**src/rtl/alu_pkg.sv**
```systemverilog
// Shared ALU definitions: divider FSM states, default operand width and a
// two's-complement magnitude helper used by the signed datapaths.
package alu_pkg;

  localparam int ALU_WIDTH     = 8;
  localparam int ALU_MAX_WIDTH = 32;

  typedef enum logic [1:0] {
    IDLE = 2'd0,
    RUN  = 2'd1,
    FIX  = 2'd2,
    DONE = 2'd3
  } div_state_t;

  // Caller zero-extends the operand and passes its own sign bit, so the low
  // bits of the result are the exact magnitude for any width up to 32.
  function automatic logic [ALU_MAX_WIDTH-1:0] abs_mag(
    input logic [ALU_MAX_WIDTH-1:0] x,
    input logic                     neg
  );
    return neg ? -x : x;
  endfunction

endpackage

```
**src/rtl/div_step_unit.sv**
```systemverilog
// One restoring-division iteration: shift {rem, dividend} left, trial-subtract
// the divisor magnitude, then keep or restore the remainder.
module div_step_unit #(
  parameter int WIDTH = 8
) (
  input  logic [WIDTH:0]   rem_in,
  input  logic [WIDTH-1:0] dvd_in,
  input  logic [WIDTH-1:0] dvs,
  output logic [WIDTH:0]   rem_out,
  output logic [WIDTH-1:0] dvd_out
);

  logic [WIDTH+1:0] shifted;
  logic [WIDTH+1:0] trial;
  logic             q_bit;

  // Extra top bit on the trial makes a negative difference visible as a borrow.
  always_comb begin
    shifted = {rem_in, dvd_in[WIDTH-1]};
    trial   = shifted - {2'b00, dvs};
    q_bit   = ~trial[WIDTH+1];
    rem_out = q_bit ? trial[WIDTH:0] : shifted[WIDTH:0];
    dvd_out = {dvd_in[WIDTH-2:0], q_bit};
  end

endmodule

```
**src/rtl/seq_divider.sv**
```systemverilog
// Multi-cycle signed restoring divider, one quotient bit per clock.
// Define SEQ_DIVIDER_REMAINDER_EN to expose the signed remainder output.
module seq_divider
  import alu_pkg::*;
#(
  parameter  int WIDTH = ALU_WIDTH,
  localparam int CNT_W = $clog2(WIDTH + 1)
) (
  input  logic               clk,
  input  logic               rst,
  input  logic               start,
  input  logic [WIDTH-1:0]   a,
  input  logic [WIDTH-1:0]   b,
  output logic               busy,
  output logic               done,
  output logic [2*WIDTH-1:0] result,
  output logic               sign_flag,
  output logic               zero_flag,
  output logic               div_zero
`ifdef SEQ_DIVIDER_REMAINDER_EN
  ,
  output logic [WIDTH-1:0]   remainder
`endif
);

  localparam logic [1:0] ST_IDLE = IDLE;
  localparam logic [1:0] ST_RUN  = RUN;
  localparam logic [1:0] ST_FIX  = FIX;
  localparam logic [1:0] ST_DONE = DONE;

  logic [1:0]         state_q, state_d;
  logic [WIDTH:0]     rem_q, rem_d;
  logic [WIDTH-1:0]   dvd_q, dvd_d;
  logic [WIDTH-1:0]   dvs_q, dvs_d;
  logic [CNT_W-1:0]   count_q, count_d;
  logic               sign_quo_q, sign_quo_d;
  logic               bzero_q, bzero_d;
  logic [2*WIDTH-1:0] result_q, result_d;
  logic               sign_flag_q, sign_flag_d;
  logic               zero_flag_q, zero_flag_d;
  logic               div_zero_q, div_zero_d;
`ifdef SEQ_DIVIDER_REMAINDER_EN
  logic               sign_rem_q, sign_rem_d;
  logic [WIDTH-1:0]   remainder_q, remainder_d;
  logic [WIDTH-1:0]   rem_fix;
`endif

  logic [ALU_MAX_WIDTH-1:0] a_abs;
  logic [ALU_MAX_WIDTH-1:0] b_abs;
  logic [WIDTH-1:0]         a_mag;
  logic [WIDTH-1:0]         b_mag;
  logic                     unused_abs_hi;
  logic [WIDTH:0]           step_rem;
  logic [WIDTH-1:0]         step_dvd;
  logic [2*WIDTH-1:0]       quo_ext;
  logic [2*WIDTH-1:0]       quo_signed;

  assign a_abs         = abs_mag(ALU_MAX_WIDTH'(a), a[WIDTH-1]);
  assign b_abs         = abs_mag(ALU_MAX_WIDTH'(b), b[WIDTH-1]);
  assign a_mag         = a_abs[WIDTH-1:0];
  assign b_mag         = b_abs[WIDTH-1:0];
  assign unused_abs_hi = ^{a_abs, b_abs};

  div_step_unit #(
    .WIDTH (WIDTH)
  ) u_step (
    .rem_in  (rem_q),
    .dvd_in  (dvd_q),
    .dvs     (dvs_q),
    .rem_out (step_rem),
    .dvd_out (step_dvd)
  );

  // The dividend register is shifted out as the quotient fills in from the LSB.
  assign quo_ext    = {{WIDTH{1'b0}}, dvd_q};
  assign quo_signed = sign_quo_q ? -quo_ext : quo_ext;

`ifdef SEQ_DIVIDER_REMAINDER_EN
  // With no iterations run, dvd_q still holds |a|, so sign_r restores a itself.
  assign rem_fix = bzero_q ? dvd_q : rem_q[WIDTH-1:0];
`endif

  always_comb begin
    state_d     = state_q;
    rem_d       = rem_q;
    dvd_d       = dvd_q;
    dvs_d       = dvs_q;
    count_d     = count_q;
    sign_quo_d  = sign_quo_q;
    bzero_d     = bzero_q;
    result_d    = result_q;
    sign_flag_d = sign_flag_q;
    zero_flag_d = zero_flag_q;
    div_zero_d  = div_zero_q;
`ifdef SEQ_DIVIDER_REMAINDER_EN
    sign_rem_d  = sign_rem_q;
    remainder_d = remainder_q;
`endif

    case (state_q)
      ST_IDLE: begin
        if (start) begin
          rem_d      = '0;
          dvd_d      = a_mag;
          dvs_d      = b_mag;
          count_d    = CNT_W'(WIDTH);
          sign_quo_d = a[WIDTH-1] ^ b[WIDTH-1];
          bzero_d    = (b == '0);
`ifdef SEQ_DIVIDER_REMAINDER_EN
          sign_rem_d = a[WIDTH-1];
`endif
          state_d    = (b == '0) ? ST_FIX : ST_RUN;
        end
      end

      ST_RUN: begin
        rem_d   = step_rem;
        dvd_d   = step_dvd;
        count_d = count_q - CNT_W'(1);
        if (count_q == CNT_W'(1)) begin
          state_d = ST_FIX;
        end
      end

      ST_FIX: begin
        result_d    = bzero_q ? '0 : quo_signed;
        sign_flag_d = result_d[2*WIDTH-1];
        zero_flag_d = (result_d == '0);
        div_zero_d  = bzero_q;
`ifdef SEQ_DIVIDER_REMAINDER_EN
        remainder_d = sign_rem_q ? -rem_fix : rem_fix;
`endif
        state_d     = ST_DONE;
      end

      ST_DONE: begin
        state_d = ST_IDLE;
      end

      default: begin
        state_d = ST_IDLE;
      end
    endcase
  end

  always_ff @(posedge clk) begin
    if (rst) begin
      state_q     <= ST_IDLE;
      rem_q       <= '0;
      dvd_q       <= '0;
      dvs_q       <= '0;
      count_q     <= '0;
      sign_quo_q  <= 1'b0;
      bzero_q     <= 1'b0;
      result_q    <= '0;
      sign_flag_q <= 1'b0;
      zero_flag_q <= 1'b1;
      div_zero_q  <= 1'b0;
`ifdef SEQ_DIVIDER_REMAINDER_EN
      sign_rem_q  <= 1'b0;
      remainder_q <= '0;
`endif
    end else begin
      state_q     <= state_d;
      rem_q       <= rem_d;
      dvd_q       <= dvd_d;
      dvs_q       <= dvs_d;
      count_q     <= count_d;
      sign_quo_q  <= sign_quo_d;
      bzero_q     <= bzero_d;
      result_q    <= result_d;
      sign_flag_q <= sign_flag_d;
      zero_flag_q <= zero_flag_d;
      div_zero_q  <= div_zero_d;
`ifdef SEQ_DIVIDER_REMAINDER_EN
      sign_rem_q  <= sign_rem_d;
      remainder_q <= remainder_d;
`endif
    end
  end

  assign busy      = (state_q != ST_IDLE);
  assign done      = (state_q == ST_DONE);
  assign result    = result_q;
  assign sign_flag = sign_flag_q;
  assign zero_flag = zero_flag_q;
  assign div_zero  = div_zero_q;
`ifdef SEQ_DIVIDER_REMAINDER_EN
  assign remainder = remainder_q;
`endif

endmodule
```
**config.mk**
```make
export PLATFORM = asap7
export DESIGN_NAME = seq_divider
export DESIGN_NICKNAME = d
export VERILOG_FILES = /design/src/rtl/alu_pkg.sv /design/src/rtl/div_step_unit.sv /design/src/rtl/seq_divider.sv
export SDC_FILE = /design/constraint.sdc
export NUM_CORES = 1
export LEC_CHECK = 0
export CAP_MARGIN = 25
export CORE_UTILIZATION = 55
export CORNER = TC
export CTS_CLUSTER_SIZE = 16
export DETAILED_ROUTE_END_ITERATION = 16
export DONT_BUFFER_PORTS = 1
export PLACE_DENSITY = 0.73
export SKIP_CTS_REPAIR_TIMING = 1
export SLEW_MARGIN = 20
export SYNTH_ARGS = -nofsm -noshare
export SYNTH_HDL_FRONTEND = slang
export SYNTH_SLANG_ARGS = --single-unit
```
**constraint.sdc**
```tcl
# times in ps, capacitances in fF
create_clock -name clk -period 489 [get_ports clk]
set_clock_uncertainty 15 [all_clocks]
set_input_delay 48.9 -clock clk [delete_from_list [all_inputs] [get_ports clk]]
set_output_delay 48.9 -clock clk [all_outputs]
set_load 0.5 [all_outputs]
```
**asap7_excerpts/config.mk**
```make
# Some lines of asap7/config.mk
# A value set with ?= is a default, which the design's own settings replace.
export DONT_USE_CELLS          = *x1p*_ASAP7* *xp*_ASAP7*
export DONT_USE_CELLS          += SDF* ICG*
export IO_PLACER_H             ?= M4
export IO_PLACER_V             ?= M5
export PLACE_DENSITY ?= 0.60
export MIN_ROUTING_LAYER       ?= M2
export MIN_CLK_ROUTING_LAYER   ?= M4
export MAX_ROUTING_LAYER       ?= M7
```
**asap7_excerpts/tech.lef**
```lef
# Some lines of asap7/lef/asap7_tech_1x_201209.lef
LAYER M1
  TYPE ROUTING ;
  DIRECTION VERTICAL ;
  PITCH 0.036 ;
  WIDTH 0.018 ;
END M1
LAYER M2
  TYPE ROUTING ;
  DIRECTION HORIZONTAL ;
  WIDTH 0.018 ;
  PITCH 0.045 0.036 ;
END M2
LAYER M3
  TYPE ROUTING ;
  DIRECTION VERTICAL ;
  PITCH 0.036 ;
  WIDTH 0.018 ;
END M3
LAYER M4
  TYPE ROUTING ;
  DIRECTION HORIZONTAL ;
  PITCH 0.048 ;
  WIDTH 0.024 ;
END M4
LAYER M5
  TYPE ROUTING ;
  DIRECTION VERTICAL ;
  PITCH 0.048 ;
  WIDTH 0.024 ;
END M5
LAYER M6
  TYPE ROUTING ;
  DIRECTION HORIZONTAL ;
  PITCH 0.064 ;
  WIDTH 0.032 ;
END M6
LAYER M7
  TYPE ROUTING ;
  DIRECTION VERTICAL ;
  PITCH 0.064 ;
  WIDTH 0.032 ;
  TYPE ROUTING ;
  DIRECTION VERTICAL ;
END M7
# Some lines of asap7/lef/asap7sc7p5t_28_R_1x_220121a.lef
SITE asap7sc7p5t
  CLASS CORE ;
  SIZE 0.054 BY 0.270 ;
END asap7sc7p5t
```
**asap7_excerpts/setRC.tcl**
```tcl
# Some lines of asap7/setRC.tcl
# kohm/um and fF/um, for estimates until the routed wires are extracted.
set_layer_rc -layer M2 -resistance 4.62311E-02 -capacitance 1.84542E-01
set_layer_rc -layer M3 -resistance 3.63251E-02 -capacitance 1.53955E-01
set_layer_rc -layer M4 -resistance 2.03083E-02 -capacitance 1.89434E-01
set_layer_rc -layer M5 -resistance 1.93005E-02 -capacitance 1.71593E-01
set_layer_rc -layer M6 -resistance 1.18619E-02 -capacitance 1.76146E-01
set_layer_rc -layer M7 -resistance 1.25311E-02 -capacitance 1.47030E-01
set_wire_rc -signal -resistance 3.23151E-02 -capacitance 1.73323E-01
set_wire_rc -clock -resistance 5.13971E-02 -capacitance 1.44549E-01
```
**asap7_excerpts/cells.lib**
```liberty
/* Excerpt of the cell library that the flow read, with its values unchanged. It holds, for a
   selection of cell families, the type with the most instances after synthesis of run 1. It also
   covers part of the worst setup path after synthesis of run 1. Delay tables are given for some
   arcs of that path, cut to the rows and columns near its slews and loads. Of an arc's conditions,
   only those that set its delay on the path are kept. All files have the units and conditions of
   the first. Other cells, attributes and tables are omitted. */
/* asap7/lib/NLDM/asap7sc7p5t_AO_RVT_TT_nldm_211120.lib.gz */
library (asap7sc7p5t_AO_RVT_TT_nldm_211120) {
  delay_model : table_lookup;
  capacitive_load_unit (1,ff);
  leakage_power_unit : "1pW";
  time_unit : "1ps";
  voltage_unit : "1V";
  nom_temperature : 25;
  nom_voltage : 0.7;
  operating_conditions (PVT_0P7V_25C) {
    process : 1;
    temperature : 25;
    voltage : 0.7;
  }
  lu_table_template (delay_template_7x7_x1) {
    variable_1 : input_net_transition;
    variable_2 : total_output_net_capacitance;
  }
  cell (AO21x1_ASAP7_75t_R) {
    area : 0.08748;
    leakage_power () {
      value : 121.333;
    }
    pin (Y) {
      direction : output;
      function : "(A1 * A2) + (B)";
    }
    pin (A1) {
      direction : input;
      capacitance : 0.556025;
      rise_capacitance : 0.556025;
      fall_capacitance : 0.547479;
    }
    pin (A2) {
      direction : input;
      capacitance : 0.57002;
      rise_capacitance : 0.57002;
      fall_capacitance : 0.56961;
    }
    pin (B) {
      direction : input;
      capacitance : 0.570737;
      rise_capacitance : 0.56451;
      fall_capacitance : 0.570737;
    }
  }
  cell (AO32x1_ASAP7_75t_R) {
    area : 0.11664;
    pin (Y) {
      direction : output;
      function : "(A1 * A2 * A3) + (B1 * B2)";
      timing () {
        related_pin : "A2";
        timing_sense : positive_unate;
        timing_type : combinational;
        when : "(A1 * A3 * B1 * !B2)";
        cell_fall (delay_template_7x7_x1) {
          index_1 ("10, 20");
          index_2 ("1.44, 2.88, 5.76");
          values ( \
            "32.6726, 38.382, 48.4406", \
            "35.2684, 40.9667, 51.0312" \
          );
        }
      }
    }
    pin (A1) {
      direction : input;
      capacitance : 0.502399;
      rise_capacitance : 0.498511;
      fall_capacitance : 0.502399;
    }
    pin (A2) {
      direction : input;
      capacitance : 0.416872;
      rise_capacitance : 0.416872;
      fall_capacitance : 0.413182;
    }
    pin (A3) {
      direction : input;
      capacitance : 0.465327;
      rise_capacitance : 0.465327;
      fall_capacitance : 0.461051;
    }
    pin (B1) {
      direction : input;
      capacitance : 0.443051;
      rise_capacitance : 0.443051;
      fall_capacitance : 0.443037;
    }
    pin (B2) {
      direction : input;
      capacitance : 0.401133;
      rise_capacitance : 0.401133;
      fall_capacitance : 0.395474;
    }
  }
}
/* asap7/lib/NLDM/asap7sc7p5t_INVBUF_RVT_TT_nldm_220122.lib.gz */
library (asap7sc7p5t_INVBUF_RVT_TT_nldm_211120) {
  lu_table_template (delay_template_7x7_x1) {
    variable_1 : input_net_transition;
    variable_2 : total_output_net_capacitance;
  }
  cell (BUFx6f_ASAP7_75t_R) {
    area : 0.1458;
    pin (Y) {
      direction : output;
      function : "A";
      timing () {
        related_pin : "A";
        timing_sense : positive_unate;
        timing_type : combinational;
        cell_fall (delay_template_7x7_x1) {
          index_1 ("20, 40");
          index_2 ("2.88, 5.76, 11.52, 23.04");
          values ( \
            "21.2604, 23.4789, 27.2467, 33.9522", \
            "27.2737, 29.6023, 33.501, 40.2615" \
          );
        }
      }
    }
    pin (A) {
      direction : input;
      capacitance : 1.20287;
      rise_capacitance : 1.20169;
      fall_capacitance : 1.20287;
    }
  }
  cell (INVx1_ASAP7_75t_R) {
    area : 0.04374;
    leakage_power () {
      value : 51.1588;
    }
    pin (Y) {
      direction : output;
      function : "!A";
    }
    pin (A) {
      direction : input;
      capacitance : 0.619928;
      rise_capacitance : 0.619928;
      fall_capacitance : 0.619647;
    }
  }
}
/* asap7/lib/NLDM/asap7sc7p5t_OA_RVT_TT_nldm_211120.lib.gz */
library (asap7sc7p5t_OA_RVT_TT_nldm_211120) {
  lu_table_template (delay_template_7x7_x1) {
    variable_1 : input_net_transition;
    variable_2 : total_output_net_capacitance;
  }
  cell (OA211x2_ASAP7_75t_R) {
    area : 0.11664;
    leakage_power () {
      value : 158.446;
    }
    pin (Y) {
      direction : output;
      function : "(A1 * B * C) + (A2 * B * C)";
    }
    pin (A1) {
      direction : input;
      capacitance : 0.488092;
      rise_capacitance : 0.483123;
      fall_capacitance : 0.488092;
    }
    pin (A2) {
      direction : input;
      capacitance : 0.516908;
      rise_capacitance : 0.516651;
      fall_capacitance : 0.516908;
    }
    pin (B) {
      direction : input;
      capacitance : 0.393812;
      rise_capacitance : 0.393812;
      fall_capacitance : 0.387549;
    }
    pin (C) {
      direction : input;
      capacitance : 0.404454;
      rise_capacitance : 0.404454;
      fall_capacitance : 0.395856;
    }
  }
  cell (OA21x2_ASAP7_75t_R) {
    area : 0.10206;
    pin (Y) {
      direction : output;
      function : "(A1 * B) + (A2 * B)";
      timing () {
        related_pin : "A2";
        timing_sense : positive_unate;
        timing_type : combinational;
        cell_fall (delay_template_7x7_x1) {
          index_1 ("10, 20, 40");
          index_2 ("1.44, 2.88");
          values ( \
            "25.1128, 28.5773", \
            "28.2634, 31.7266", \
            "34.282, 37.7652" \
          );
        }
      }
    }
    pin (A1) {
      direction : input;
      capacitance : 0.554684;
      rise_capacitance : 0.547145;
      fall_capacitance : 0.554684;
    }
    pin (A2) {
      direction : input;
      capacitance : 0.584891;
      rise_capacitance : 0.583924;
      fall_capacitance : 0.584891;
    }
    pin (B) {
      direction : input;
      capacitance : 0.572654;
      rise_capacitance : 0.572654;
      fall_capacitance : 0.565111;
    }
  }
}
/* asap7/lib/NLDM/asap7sc7p5t_SEQ_RVT_TT_nldm_220123.lib */
library (asap7sc7p5t_SEQ_RVT_TT_nldm_220123) {
  lu_table_template (delay_template_7x7) {
    variable_1 : input_net_transition;
    variable_2 : total_output_net_capacitance;
  }
  cell (DFFHQNx1_ASAP7_75t_R) {
    area : 0.2916;
    leakage_power () {
      value : 229.737;
    }
    pin (QN) {
      direction : output;
      function : "IQN";
      timing () {
        related_pin : "CLK";
        timing_sense : non_unate;
        timing_type : rising_edge;
        cell_rise (delay_template_7x7) {
          index_1 ("5, 10, 20");
          index_2 ("2.88, 5.76, 11.52");
          values ( \
            "59.6949, 73.0025, 96.6372", \
            "61.4278, 74.7336, 98.3684", \
            "64.6866, 77.9935, 101.628" \
          );
        }
      }
    }
    pin (CLK) {
      direction : input;
      capacitance : 0.474736;
      rise_capacitance : 0.474467;
      fall_capacitance : 0.474736;
    }
    pin (D) {
      direction : input;
      capacitance : 0.558822;
      rise_capacitance : 0.558822;
      fall_capacitance : 0.555706;
    }
    ff (IQN,IQNN) {
      clocked_on : "CLK";
      next_state : "!D";
    }
  }
}
/* asap7/lib/NLDM/asap7sc7p5t_SIMPLE_RVT_TT_nldm_211120.lib.gz */
library (asap7sc7p5t_SIMPLE_RVT_TT_nldm_211120) {
  lu_table_template (delay_template_7x7_x1) {
    variable_1 : input_net_transition;
    variable_2 : total_output_net_capacitance;
  }
  cell (OR3x1_ASAP7_75t_R) {
    area : 0.08748;
    pin (Y) {
      direction : output;
      function : "(A) + (B) + (C)";
      timing () {
        related_pin : "C";
        timing_sense : positive_unate;
        timing_type : combinational;
        cell_fall (delay_template_7x7_x1) {
          index_1 ("10, 20");
          index_2 ("0.72, 1.44");
          values ( \
            "29.074, 32.6708", \
            "31.1625, 34.7543" \
          );
        }
      }
    }
    pin (A) {
      direction : input;
      capacitance : 0.591509;
      rise_capacitance : 0.591509;
      fall_capacitance : 0.589412;
    }
    pin (B) {
      direction : input;
      capacitance : 0.553062;
      rise_capacitance : 0.541743;
      fall_capacitance : 0.553062;
    }
    pin (C) {
      direction : input;
      capacitance : 0.553348;
      rise_capacitance : 0.540973;
      fall_capacitance : 0.553348;
    }
  }
}
```
== Word level (Yosys, flattened, before mapping) ==
Index checks and enable logic that the tools add are counted.

* Latch bits: 0
* Bits in registers: 52
* RAM bits: 0
* Input port bits: 19
* Memory bits (read-only): 0
* Output and inout bits: 21
* Memories: 0

* Magnitude comparators: 0
* Mux-type cells: 15
* Div/mod/pow operators: 0
* Add/sub/neg operators: 5
* Reduce and logical (&&, ||, !) cells: 8
* Equality and inequality tests: 6
* Bitwise gates (word level): 2
* Shift operators: 0
* Multiply operators: 0

{| class="wikitable"
|+ Operator list
! kind !! number
|-
| 16-bit two-way mux || 2
|-
| 8-bit two-way mux || 3
|-
| 9-bit two-way mux || 2
|-
| 9-bit case mux with 2 select lines || 1
|-
| 16-bit zero test || 1
|-
| 8-bit negator with 16-bit output || 1
|-
| 8-bit negator || 2
|-
| 8-bit case mux with 2 select lines || 1
|-
| 10-bit by 8-bit subtractor with 10-bit output || 1
|-
| 8-bit zero test || 1
|-
| 2-bit case mux with 4 select lines || 1
|-
| 4-bit case mux with 2 select lines || 1
|-
| 2-bit two-way mux || 3
|-
| 2-bit AND reduction || 3
|-
| 2-bit == test (second input constant) || 2
|-
| 4-bit by 1-bit == test with 1-bit output (second input constant) || 1
|-
| 4-bit two-way mux || 1
|-
| 2-bit != test (second input constant) || 2
|-
| 2-bit nonzero test || 2
|-
| 4-bit by 1-bit subtractor with 4-bit output (second input constant) || 1
|-
| 2-bit by 1-bit == test with 1-bit output (second input constant) || 1
|-
| 2-bit zero test || 1
|-
| 1-bit NOT || 1
|-
| 1-bit XOR || 1
|}

== Longest topological paths before layout ==
Gate-level depths: netlist of run 1.

* Word-level depth: 4
* Depth in mapped cells: 10

== By module ==
A second synthesis of run 1 with hierarchy kept.

* Cell total of the unflattened synthesis: 375
* Area, all modules: 44.906 µm²

{| class="wikitable"
|+ Modules (own cells, without submodules)
! module !! sequential area each (µm²) !! area each (µm²) !! times used !! cells each
|-
| seq_divider || 12.830 || 35.152 || 1 || 285
|-
| div_step_unit || 0.000 || 9.754 || 1 || 90
|}

== Least setup slack after synthesis of run 1 ==
No wires, ideal clock.

* Path type: register to register
* Start point: register dvd_q[7]
* End point: register rem_q[2]
* Clock period less this slack: 356.9 ps
* Slack: 132.1 ps
* Arrival time: 336.3 ps
* Cell stages (with the launch flop): 10
* Library setup time: 5.7 ps
* Path through: DFFHQNx1 -> AND2x2 -> FAx1 -> AO21x1 -> AO221x1 -> AO32x1 -> BUFx6f -> OR3x1 -> OA211x2 -> OA21x2

* Word-level cells in the longest chain between the ends: 3

{| class="wikitable"
|+ RTL lines
! element !! line !! source
|-
| from (decl) || seq_divider.sv:33 || <nowiki>logic [WIDTH-1:0] dvd_q, dvd_d;</nowiki>
|-
| from (signal assigned) || seq_divider.sv:166 || <nowiki>dvd_q <= dvd_d;</nowiki>
|-
| 10-bit by 8-bit subtractor with 10-bit output || div_step_unit.sv:20 || <nowiki>trial = shifted - {2'b00, dvs};</nowiki>
|-
| 9-bit two-way mux || div_step_unit.sv:22 || <nowiki>rem_out = q_bit ? trial[WIDTH:0] : shifted[WIDTH:0];</nowiki>
|-
| 9-bit case mux with 2 select lines || seq_divider.sv:100 || <nowiki>case (state_q)</nowiki>
|-
| to (signal assigned) || seq_divider.sv:165 || <nowiki>rem_q <= rem_d;</nowiki>
|-
| to (decl) || seq_divider.sv:32 || <nowiki>logic [WIDTH:0] rem_q, rem_d;</nowiki>
|}

Every way passes these cells.
A chain may end at the register's enable or synchronous reset.

== Worst setup path after layout of run 1 ==
* Start point: register dvd_q[7]
* End point: register dvd_q[0]

* Word-level cells in the longest chain between the ends: 3

{| class="wikitable"
|+ RTL lines
! element !! line !! source
|-
| 10-bit by 8-bit subtractor with 10-bit output || div_step_unit.sv:20 ||
|-
| 1-bit NOT || div_step_unit.sv:21 || <nowiki>q_bit = ~trial[WIDTH+1];</nowiki>
|-
| 8-bit case mux with 2 select lines || seq_divider.sv:100 ||
|}

Every way passes these cells.

== Use of the excerpt's cells after synthesis of run 1 ==
{| class="wikitable"
|+ Cells by type
! library cell !! number !! area of all instances (µm²)
|-
| DFFHQNx1 || 44 || 12.830
|-
| INVx1 || 30 || 1.312
|-
| OA211x2 || 26 || 3.033
|-
| OA21x2 || 22 || 2.245
|-
| AO21x1 || 22 || 1.925
|-
| OR3x1 || 19 || 1.662
|-
| AO32x1 || 3 || 0.350
|-
| BUFx6f || 1 || 0.146
|-
| types not in the excerpt (27) || 178 || 19.654
|-
| all cells || 345 || 43.157
|}

== Worst setup path after synthesis of run 1, arc by arc ==
No wires, ideal clock.

* Path type: register to register
* Clock arrival at the launching flip-flop: 0.0 ps

{| class="wikitable"
|+ Arcs
! library cell !! pins !! edges !! input slew (ps) !! load (fF) !! arc delay (ps) !! output arrival (ps)
|-
| DFFHQNx1 || CLK -> QN || rise -> rise || 0.0 || 4.72 || 66.5 || 66.5
|-
| AND2x2 || B -> Y || rise -> rise || 52.3 || 1.49 || 31.4 || 97.9
|-
| FAx1 || CI -> CON || rise -> fall || 13.3 || 2.36 || 26.5 || 124.4
|-
| AO21x1 || B -> Y || fall -> fall || 45.2 || 1.07 || 31.3 || 155.6
|-
| AO221x1 || B1 -> Y || fall -> fall || 12.9 || 0.82 || 29.4 || 185.0
|-
| AO32x1 || A2 -> Y || fall -> fall || 12.9 || 2.74 || 38.6 || 223.6
|-
| BUFx6f || A -> Y || fall -> fall || 24.8 || 7.62 || 26.2 || 249.8
|-
| OR3x1 || C -> Y || fall -> fall || 13.7 || 0.39 || 28.2 || 278.0
|-
| OA211x2 || B -> Y || fall -> fall || 10.1 || 0.58 || 34.5 || 312.4
|-
| OA21x2 || A2 -> Y || fall -> fall || 12.7 || 0.56 || 23.8 || 336.3
|}

* Arrival time: 336.3 ps
* Data required time: 468.3 ps
* Slack: 132.1 ps

==> results.cfg, run 1 <==
[outcome]
status = completed

[timing]
tns_ps = 0
hold_viol_final = 0
fin_crit_sh_pct = 86.0
finalSetupViolations = 0
fin_crit_ps = 421
tightestPinTransition_ps = 169
maxSlewHeadroom_pct = 47.3
rsz0062_at_grt = no
drv_slew = 0
clock.fmax_mhz = 2380

[global_routing]
use_m4_pct = 2.34
overflow = 0
grt_pass1_wl_um = 1230
grt.total_usage_pct = 7.79
grtUsagem2_pct = 17.9
grt_pass1_vias = 2671
use_m3_pct = 15.6
grt-busiest-layer = M2
grt_start_max_net_pins = 29

[synth]
synth_top_cell_by_area = DFFHQNx1
seq_area_frac_synth_pct = 29.7
synth_flop_cell = DFFHQNx1
syn_avg_cell_area_um2 = 0.125
synth_nets = 365
synthesis.area_um2 = 43.2
synthTopCellsByCount = DFFHQNx1 (44), INVx1 (30), OA211x2 (26)
yosysUniqueCellTypes = 35
syn-instance-count = 345
async_reset_ff_share_pct = 0
ys_top_cells_by_area = DFFHQNx1 (30%), OA211x2 (7.0%), XNOR2x2 (6.7%)
yosysMostFrequentCell = DFFHQNx1
synth_top_area_share_pct = 29.7
ys_ff_latch = 44
yosys_warnings = 1

[run]
max-cap-violations = 0

[placed_design]
globalplace.congestion = 0.528
hpwl_um = 578
dp_cells = 386
numPortBuffers = 0

[floorplanning]
start_util_pct = 56.7
io_pins = 40
rows = 32
dieHeight_um = 10.9
dieArea_um2 = 118
die_w_um = 10.9
core_area_um2 = 76.0

[power_and_ir_drop]
ir_drop_uv = 1860
power_density_nw_per_um2 = 8300
p_leak_nw = 37.5

[critical_path]
arrival_ps = 449
rrSetupSlack_ps = 68
cp-start-kind = flop
reg2regPathDepth = 8
setup.worst_path.class = flop to flop
rr_startpoint = dvd_q[7]
required_ps = 517
reg2reg_to = dvd_q[0]
critPathMaxFanout = 12
crit_path_end_kind = flop

[routing]
drt-total-wl_um = 776
wire_per_inst_um = 1.92
via_per_inst = 7.32
ant_nets = 0
drtPass1Iterations = 4
drc_errors = 0
drt_iter0_drc = 68
vias = 2966

[clocking]
insertion_delay_ps = 59
cts_sinks = 44
numCtsBuffers = 5
cts_tree = done
cts_root_buf = BUFx2
path_clk_slew_ps = 47
cts_buffer_depth = 2
cts_max_level = 2

[min_path]
hp-class = input port to flop
min_to = dvd_q[7]
min_from = a[7]
holdPathStages = 4

[cells_and_area]
area_growth_pct = 3.61
finalNonFillerCells = 405
diodes = 0
fill_cells = 433
fin_nets = 360
drive_above_1_share_pct = 39.3
## per-layer routing
metal,vias up,routed length [um]
M1,1188,-
M2,1600,310
M3,155,373
M4,23,72
M5,0,19
M6,0,0
M7,-,0
## worst max path at each step
stage	start	endpoint	slack, ps
after floorplan	dvd_q[7]	rem_q[2]	132
after global placement	dvd_q[7]	rem_q[0]	80
after detailed placement	dvd_q[7]	rem_q[0]	75
after CTS	dvd_q[7]	rem_q[0]	72
after global routing	dvd_q[7]	dvd_q[0]	57
final	dvd_q[7]	dvd_q[0]	68
## cell families after synthesis
logic type,after synthesis,share of synthesized area (%)
simple gates,99,20.6
xor+xnor,27,10.1
fa+ha+maj,3,1.08
flops,44,29.7
compound gates,114,30.7
buf+inv,58,7.77
## where the power goes
group	switching [mW]	internal, mW	total, mW
clock network	0.0397	0.0141	0.0538
logic	0.0832	0.0861	0.169
registers	0.0184	0.130	0.148
## layout by cell type (no fill, tap or decap), types with 3 or more instances in the layout
cell type / instances
OR3x1: 19
BUFx2: 16
AND2x2: 17
INVx1: 30
AO21x1: 22
OA222x2: 4
OA211x2: 26
OA21x2: 22
AO221x1: 5
XOR2x2: 7
AOI21x1: 8
NAND2x1: 22
XNOR2x2: 18
DFFHQNx1: 44
AO22x1: 6
AO32x1: 3
AND3x1: 8
OAI21x1: 9
NOR2x1: 15
INVx2: 5
OR2x2: 12
## critical path: stages (launching register included)
cell and delay [ps]:
DFFHQNx1 82, AND2x2 34, FAx1 38, AO21x1 29, AO221x1 28, AO32x1 64
NOR2x1 53, AO221x1 45, AOI21x1 13
## registers in the layout (all words and copies together) (netlist names)
| register | cells |
|---|---|
| state_q | 2 |
| result | 9 |
| dvd_q | 8 |
| zero_flag | 1 |
| div_zero | 1 |
| sign_quo_q | 1 |
| dvs_q | 8 |
| bzero_q | 1 |
| count_q | 4 |
| rem_q | 9 |
## cell type report
type / instances / area, um^2 / share of cell area [%]
multi-input cells: 243 / 27.0 / 60.3
well taps: 64 / 1.87 / 4.17
repair buffers: 11 / 0.802 / 1.79
clock inverters: 3 / 0.277 / 0.619
clock buffers: 5 / 0.365 / 0.815
inverters: 35 / 1.60 / 3.59
flip-flops and latches: 44 / 12.8 / 28.7
## through the flow
step	cell area, um^2	hold slack [ps]	setup WS, ps	util, %	power, mW
2_1_floorplan	43.2	48.7	132	-	0.314
3_3_place_gp	43.3	31.5	79.8	56.9	0.319
3_5_place_dp	43.3	32.4	74.6	56.9	0.320
4_1_cts	43.9	-40.4	71.8	57.7	0.369
5_1_grt	44.7	1.62	57.5	58.8	0.384
6_report	44.7	1.49	68.4	58.8	0.371
(Power assumes the default switching activity.)
==> inputs of run 2 (changes only) <==
==> constraint.sdc (replaced) <==
# times in ps, capacitances in fF
create_clock -name clk -period 489 [get_ports clk]
set_clock_uncertainty 15 [all_clocks]
set_input_delay 0 -clock clk [delete_from_list [all_inputs] [get_ports clk]]
set_output_delay 0 -clock clk [all_outputs]
set_load 0.5 [all_outputs]
==> results.cfg, run 2 (synthesis results as in run 1) <==
[cells_and_area]
mostFrequentLayoutCells = BUFx2 (80), DFFHQNx1 (44), INVx1 (30)
diodes = 0
finalInstanceArea_um2 = 49.4
fin_nets = 424
fin_util_pct = 64.9
drive_above_1_share_pct = 48.9
area_growth_pct = 14.4
final_common_cell = BUFx2

[power_and_ir_drop]
p_comb_share_pct = 47.9
finalPower_mw = 0.388
p_int_mw = 0.241
switching_share_pct = 38.0
pwr-share-clk_pct = 14.0
ir_drop_uv = 1780
p_leak_nw = 42.8
power_density_nw_per_um2 = 7860
p_sw_mw = 0.147
seq_power_share_pct = 38.2

[routing]
drc_errors = 0
vias = 3366
wire_per_inst_um = 1.81
ant_nets = 0
drt-total-wl_um = 849
drtPass1Iterations = 4
drt_iter0_drc = 70
via_per_inst = 7.18

[placed_design]
numPortBuffers = 0
place_area_um2 = 43.3
globalplace.congestion = 0.528
post-place-ws_ps = 74.6
hpwl_um = 578

[floorplanning]
dieHeight_um = 10.9
rows = 32
die_w_um = 10.9
io_pins = 40
dieArea_um2 = 118
start_util_pct = 56.7
core_area_um2 = 76.0

[global_routing]
grt_pass1_wl_um = 1230
overflow = 0
grtUsagem2_pct = 17.9
use_m4_pct = 2.34
grt_start_max_net_pins = 29
grt-busiest-layer = M2
use_m3_pct = 15.6
grt.total_usage_pct = 7.79
grt_pass1_vias = 2671

[timing]
tns_ps = 0
drv_slew = 0
maxSlewHeadroom_pct = 47.4
hold_viol_final = 0
rsz0062_at_grt = no
tightestPinTransition_ps = 168
fin_crit_ps = 454
clock.fmax_mhz = 2200
fin_crit_sh_pct = 92.8
worst_slack_ps = 35.4
finalSetupViolations = 0

[critical_path]
cp-start-kind = flop
required_ps = 524
setup.worst_path.class = flop to flop
arrival_ps = 489
critPathMaxFanout = 12
crit_path_end_kind = flop

[clocking]
cts_max_level = 2
insertion_delay_ps = 60
cts_buffer_depth = 2
numCtsBuffers = 5
cts_root_buf = BUFx2
cts_sinks = 44
cts_tree = done
path_clk_slew_ps = 46

[min_path]
hp-class = input port to flop

[outcome]
status = completed

[run]
max-cap-violations = 0
==> run 2: cell types whose count changed in the layout (fill, tap and decap cells not counted), sizes merged <==
cell  delta
BUF     +64
==> run 2: power groups by stage <==
stage          combinational [mW]  sequential (mW)  clock (mW)
2_1_floorplan               0.166            0.148           0
3_3_place_gp                0.166            0.153           0
3_5_place_dp                0.167            0.153           0
4_1_cts                     0.167            0.148      0.0543
5_1_grt                     0.194            0.149      0.0573
6_report                    0.186            0.148      0.0542
==> run 2: area by class of cell <==
cell class / instances / area (um^2)
sequential: 44 / 12.8
timing repair buffer: 75 / 5.47
clock inverter: 3 / 0.277
tap: 64 / 1.87
inverter: 35 / 1.60
fill: 422 / 26.7
multi-input combinational: 243 / 27.0
clock buffer: 5 / 0.365
==> run 2: path summary, 6_finish.rpt <==
path | start | endpoint | slack (ps) | depth (start not counted)
hold reg to reg | result[3] | result[3] | 53 | 2
setup / recovery | dvd_q[7] | dvd_q[0] | 35 | 10
setup reg to reg | dvd_q[7] | dvd_q[0] | 35 | 10
hold / removal | b[7] | dvs_q[3] | 1 | 4
==> run 2: critical path: stages, from the launching register on <==
cell and delay, ps:
DFFHQNx1 82, AND2x2 34, FAx1 38, AO21x1 29
AO221x1 27, AO32x1 64, NOR2x1 54, AO221x1 43
BUFx2 21, AOI21x1 11, BUFx2 22
==> run 2: per-stage QoR <==
step / hold WS [ps] / std cells
after CTS: -89.3 / 394
after detailed placement: -16.5 / 386
final: 1.05 / 469
after global placement: -17.4 / 386
after global routing: 0.576 / 469
after floorplan: -0.232 / 345
==> run 2: metal layers <==
layer	share of wire [%]	up-vias	wire length, um
M1	-	1317	-
M2	38	1841	326
M3	50	185	427
M4	9.0	23	76
M5	2.2	0	19
M6	0	0	0
M7	0	-	0
==> inputs of run 3 (changes only) <==
ABC_AREA = 1   (was default)
==> results.cfg, run 3 <==
[cells_and_area]
fin_nets = 489
ff_latch_area_um2 = 12.8
final_common_cell = BUFx2
fill_cells = 437
drive_above_1_share_pct = 33.8
area_growth_pct = 14.4
multi_input_area_um2 = 30.2
diodes = 0
mostFrequentLayoutCells = BUFx2 (80), INVx1 (59), DFFHQNx1 (44)
fin_util_pct = 64.3

[power_and_ir_drop]
seq_power_share_pct = 28.9
pwr-share-clk_pct = 14.5
p_int_mw = 0.356
ir_drop_uv = 3000
switching_share_pct = 44.0
p_leak_nw = 46.6
power_density_nw_per_um2 = 11600
p_comb_share_pct = 56.6
p_sw_mw = 0.280

[global_routing]
overflow = 0
grt_pass1_wl_um = 1340
grt_start_max_net_pins = 27
grt.total_usage_pct = 8.25
grt_pass1_vias = 2977

[synth]
ys_top_cells_by_area = DFFHQNx1 (27%), AOI21x1 (9.0%), AO21x1 (7.3%)
synthTopCellsByCount = INVx1 (59), DFFHQNx1 (44), AO21x1 (40), AOI21x1 (37), NOR2x1 (37)
synth_nets = 430
synth_flop_cell = DFFHQNx1
yosysUniqueCellTypes = 34
seq_area_frac_synth_pct = 26.8
synthesis.area_um2 = 48.0
synth_top_area_share_pct = 26.8
synth_top_cell_by_area = DFFHQNx1
ys_ff_latch = 44
syn-instance-count = 410
syn_avg_cell_area_um2 = 0.117
yosysMostFrequentCell = INVx1
yosys_warnings = 1
async_reset_ff_share_pct = 0

[critical_path]
cpMostUsedCell = OAI21x1
crit_chain = INVx1, NOR2x1, FAx1, INVx1, AOI21x1, OAI21x1, OAI21x1, OAI21x1, AOI21x1, OAI21x1, AOI21x1, BUFx2
required_ps = 522
crit_cells = 12
setup.worst_path.class = flop to flop
crit_slowest_cell = DFFHQNx1
cpPeakStageDelay_ps = 75
rrSetupSlack_ps = 91
crit_buf_inv = 3
critPathMaxFanout = 8
crit_family = compound AO/OA/AOI/OAI gates
reg2regPathDepth = 12
arrival_ps = 431
cp-start-kind = flop
crit_path_end_kind = flop

[routing]
drtPass1Iterations = 3
via_per_inst = 6.64
vias = 3574
ant_nets = 0
drt-total-wl_um = 912
wl_m4_um = 86
dr_wl_m3_um = 457
wire_per_inst_um = 1.70
drt_iter0_drc = 57
drc_errors = 0
wl_m2_um = 349

[clocking]
path_clk_slew_ps = 45
insertion_delay_ps = 58
cts_root_buf = BUFx2
numCtsBuffers = 5
cts_tree = done
cts_max_level = 2
cts_buffer_depth = 2
cts_sinks = 44

[floorplanning]
start_util_pct = 56.2
die_w_um = 11.3
dieArea_um2 = 129
io_pins = 40
dieHeight_um = 11.3
core_area_um2 = 85.3
rows = 34

[min_path]
holdPathStages = 6
hp-class = input port to flop

[timing]
rsz0062_at_grt = no
clock.fmax_mhz = 2520
tns_ps = 0
fin_crit_ps = 398
tightestPinTransition_ps = 189
drv_slew = 0
maxSlewHeadroom_pct = 40.8
hold_viol_final = 0
finalSetupViolations = 0
fin_crit_sh_pct = 81.3

[placed_design]
numPortBuffers = 0
hpwl_um = 639
globalplace.congestion = 0.551

[outcome]
status = completed

[run]
max-cap-violations = 0
==> run 3: cell types whose count changed in the layout (fill, tap and decap cells not counted), sizes merged, moves of 7 or more <==
| cell | delta |
|---|---|
| AO21 | +18 |
| NAND2 | +9 |
| OR2 | -11 |
| OR3 | -14 |
| XOR2 | +9 |
| AND2 | -8 |
| AND3 | +7 |
| INV | +24 |
| XNOR2 | -11 |
| NOR2 | +22 |
| AOI21 | +29 |
| OA211 | -15 |
| OAI21 | +12 |
==> run 3: area by class of cell <==
type	instances	share of cell area (%)
multi-input combinational	278	55.1
sequential	44	23.4
timing repair buffer	78	10.4
inverter	62	5.02
tap	68	3.61
clock buffer	8	2.47
==> run 3: metal layers <==
| metal | up-vias | share of wire, % | GRT usage [%] |
|---|---|---|---|
| M7 | - | 0 | 0 |
| M6 | 0 | 0 | 0 |
| M5 | 0 | 2.1 | 1.97 |
| M4 | 18 | 9.4 | 2.57 |
| M3 | 189 | 50 | 16.3 |
| M2 | 1922 | 38 | 19.3 |
| M1 | 1445 | - | - |
==> run 3: per-stage QoR <==
step / total power, mW / instances / setup WS [ps] / hold WS, ps / instance area, um^2
2_1_floorplan: 0.515 / 410 / 134 / 2.45 / 48.0
3_3_place_gp: 0.523 / 455 / 115 / -18.2 / 48.0
3_5_place_dp: 0.527 / 455 / 110 / -17.6 / 48.0
4_1_cts: 0.615 / 463 / 107 / -90.0 / 49.4
5_1_grt: 0.658 / 538 / 78.8 / 0.784 / 54.9
6_report: 0.636 / 538 / 91.4 / 1.68 / 54.9
==> run 3: final timing paths <==
path	start	to
worst max-delay path	dvd_q[7]	rem_q[0]
worst min-delay path	a[5]	dvd_q[5]
worst max register to register	dvd_q[7]	rem_q[0]
worst min register to register	result[5]	result[5]
==> run 3: logic make-up (layout without fill, tap and decap cells) <==
| kind of cell | count (synthesis) | after routing | share of synthesized area (%) |
|---|---|---|---|
| XOR/XNOR | 25 | 25 | 8.48 |
| adder cells (fa/ha/maj) | 2 | 2 | 0.699 |
| buffers and inverters | 88 | 148 | 10.2 |
| AND/OR/NAND/NOR | 110 | 110 | 22.2 |
| flip-flops | 44 | 44 | 26.8 |
| AO/OA/AOI/OAI | 141 | 141 | 31.6 |
==> run 3: power by group through the flow <==
stage	sequential, mW	clock [mW]	combinational [mW]
after floorplan	0.175	0	0.339
after global placement	0.188	0	0.335
after detailed placement	0.189	0	0.338
after CTS	0.183	0.0928	0.339
after global routing	0.185	0.0959	0.376
final	0.184	0.0925	0.360
==> run 3: worst register-to-register path: cells and delay by family (launching register included) <==
family / cells / stage delay [ps]
buffers and inverters: 3 / 82
DFF: 1 / 75
and+or+nand+nor: 1 / 22
AOI/OAI and AO/OA: 7 / 162
adders and majority gates: 1 / 34
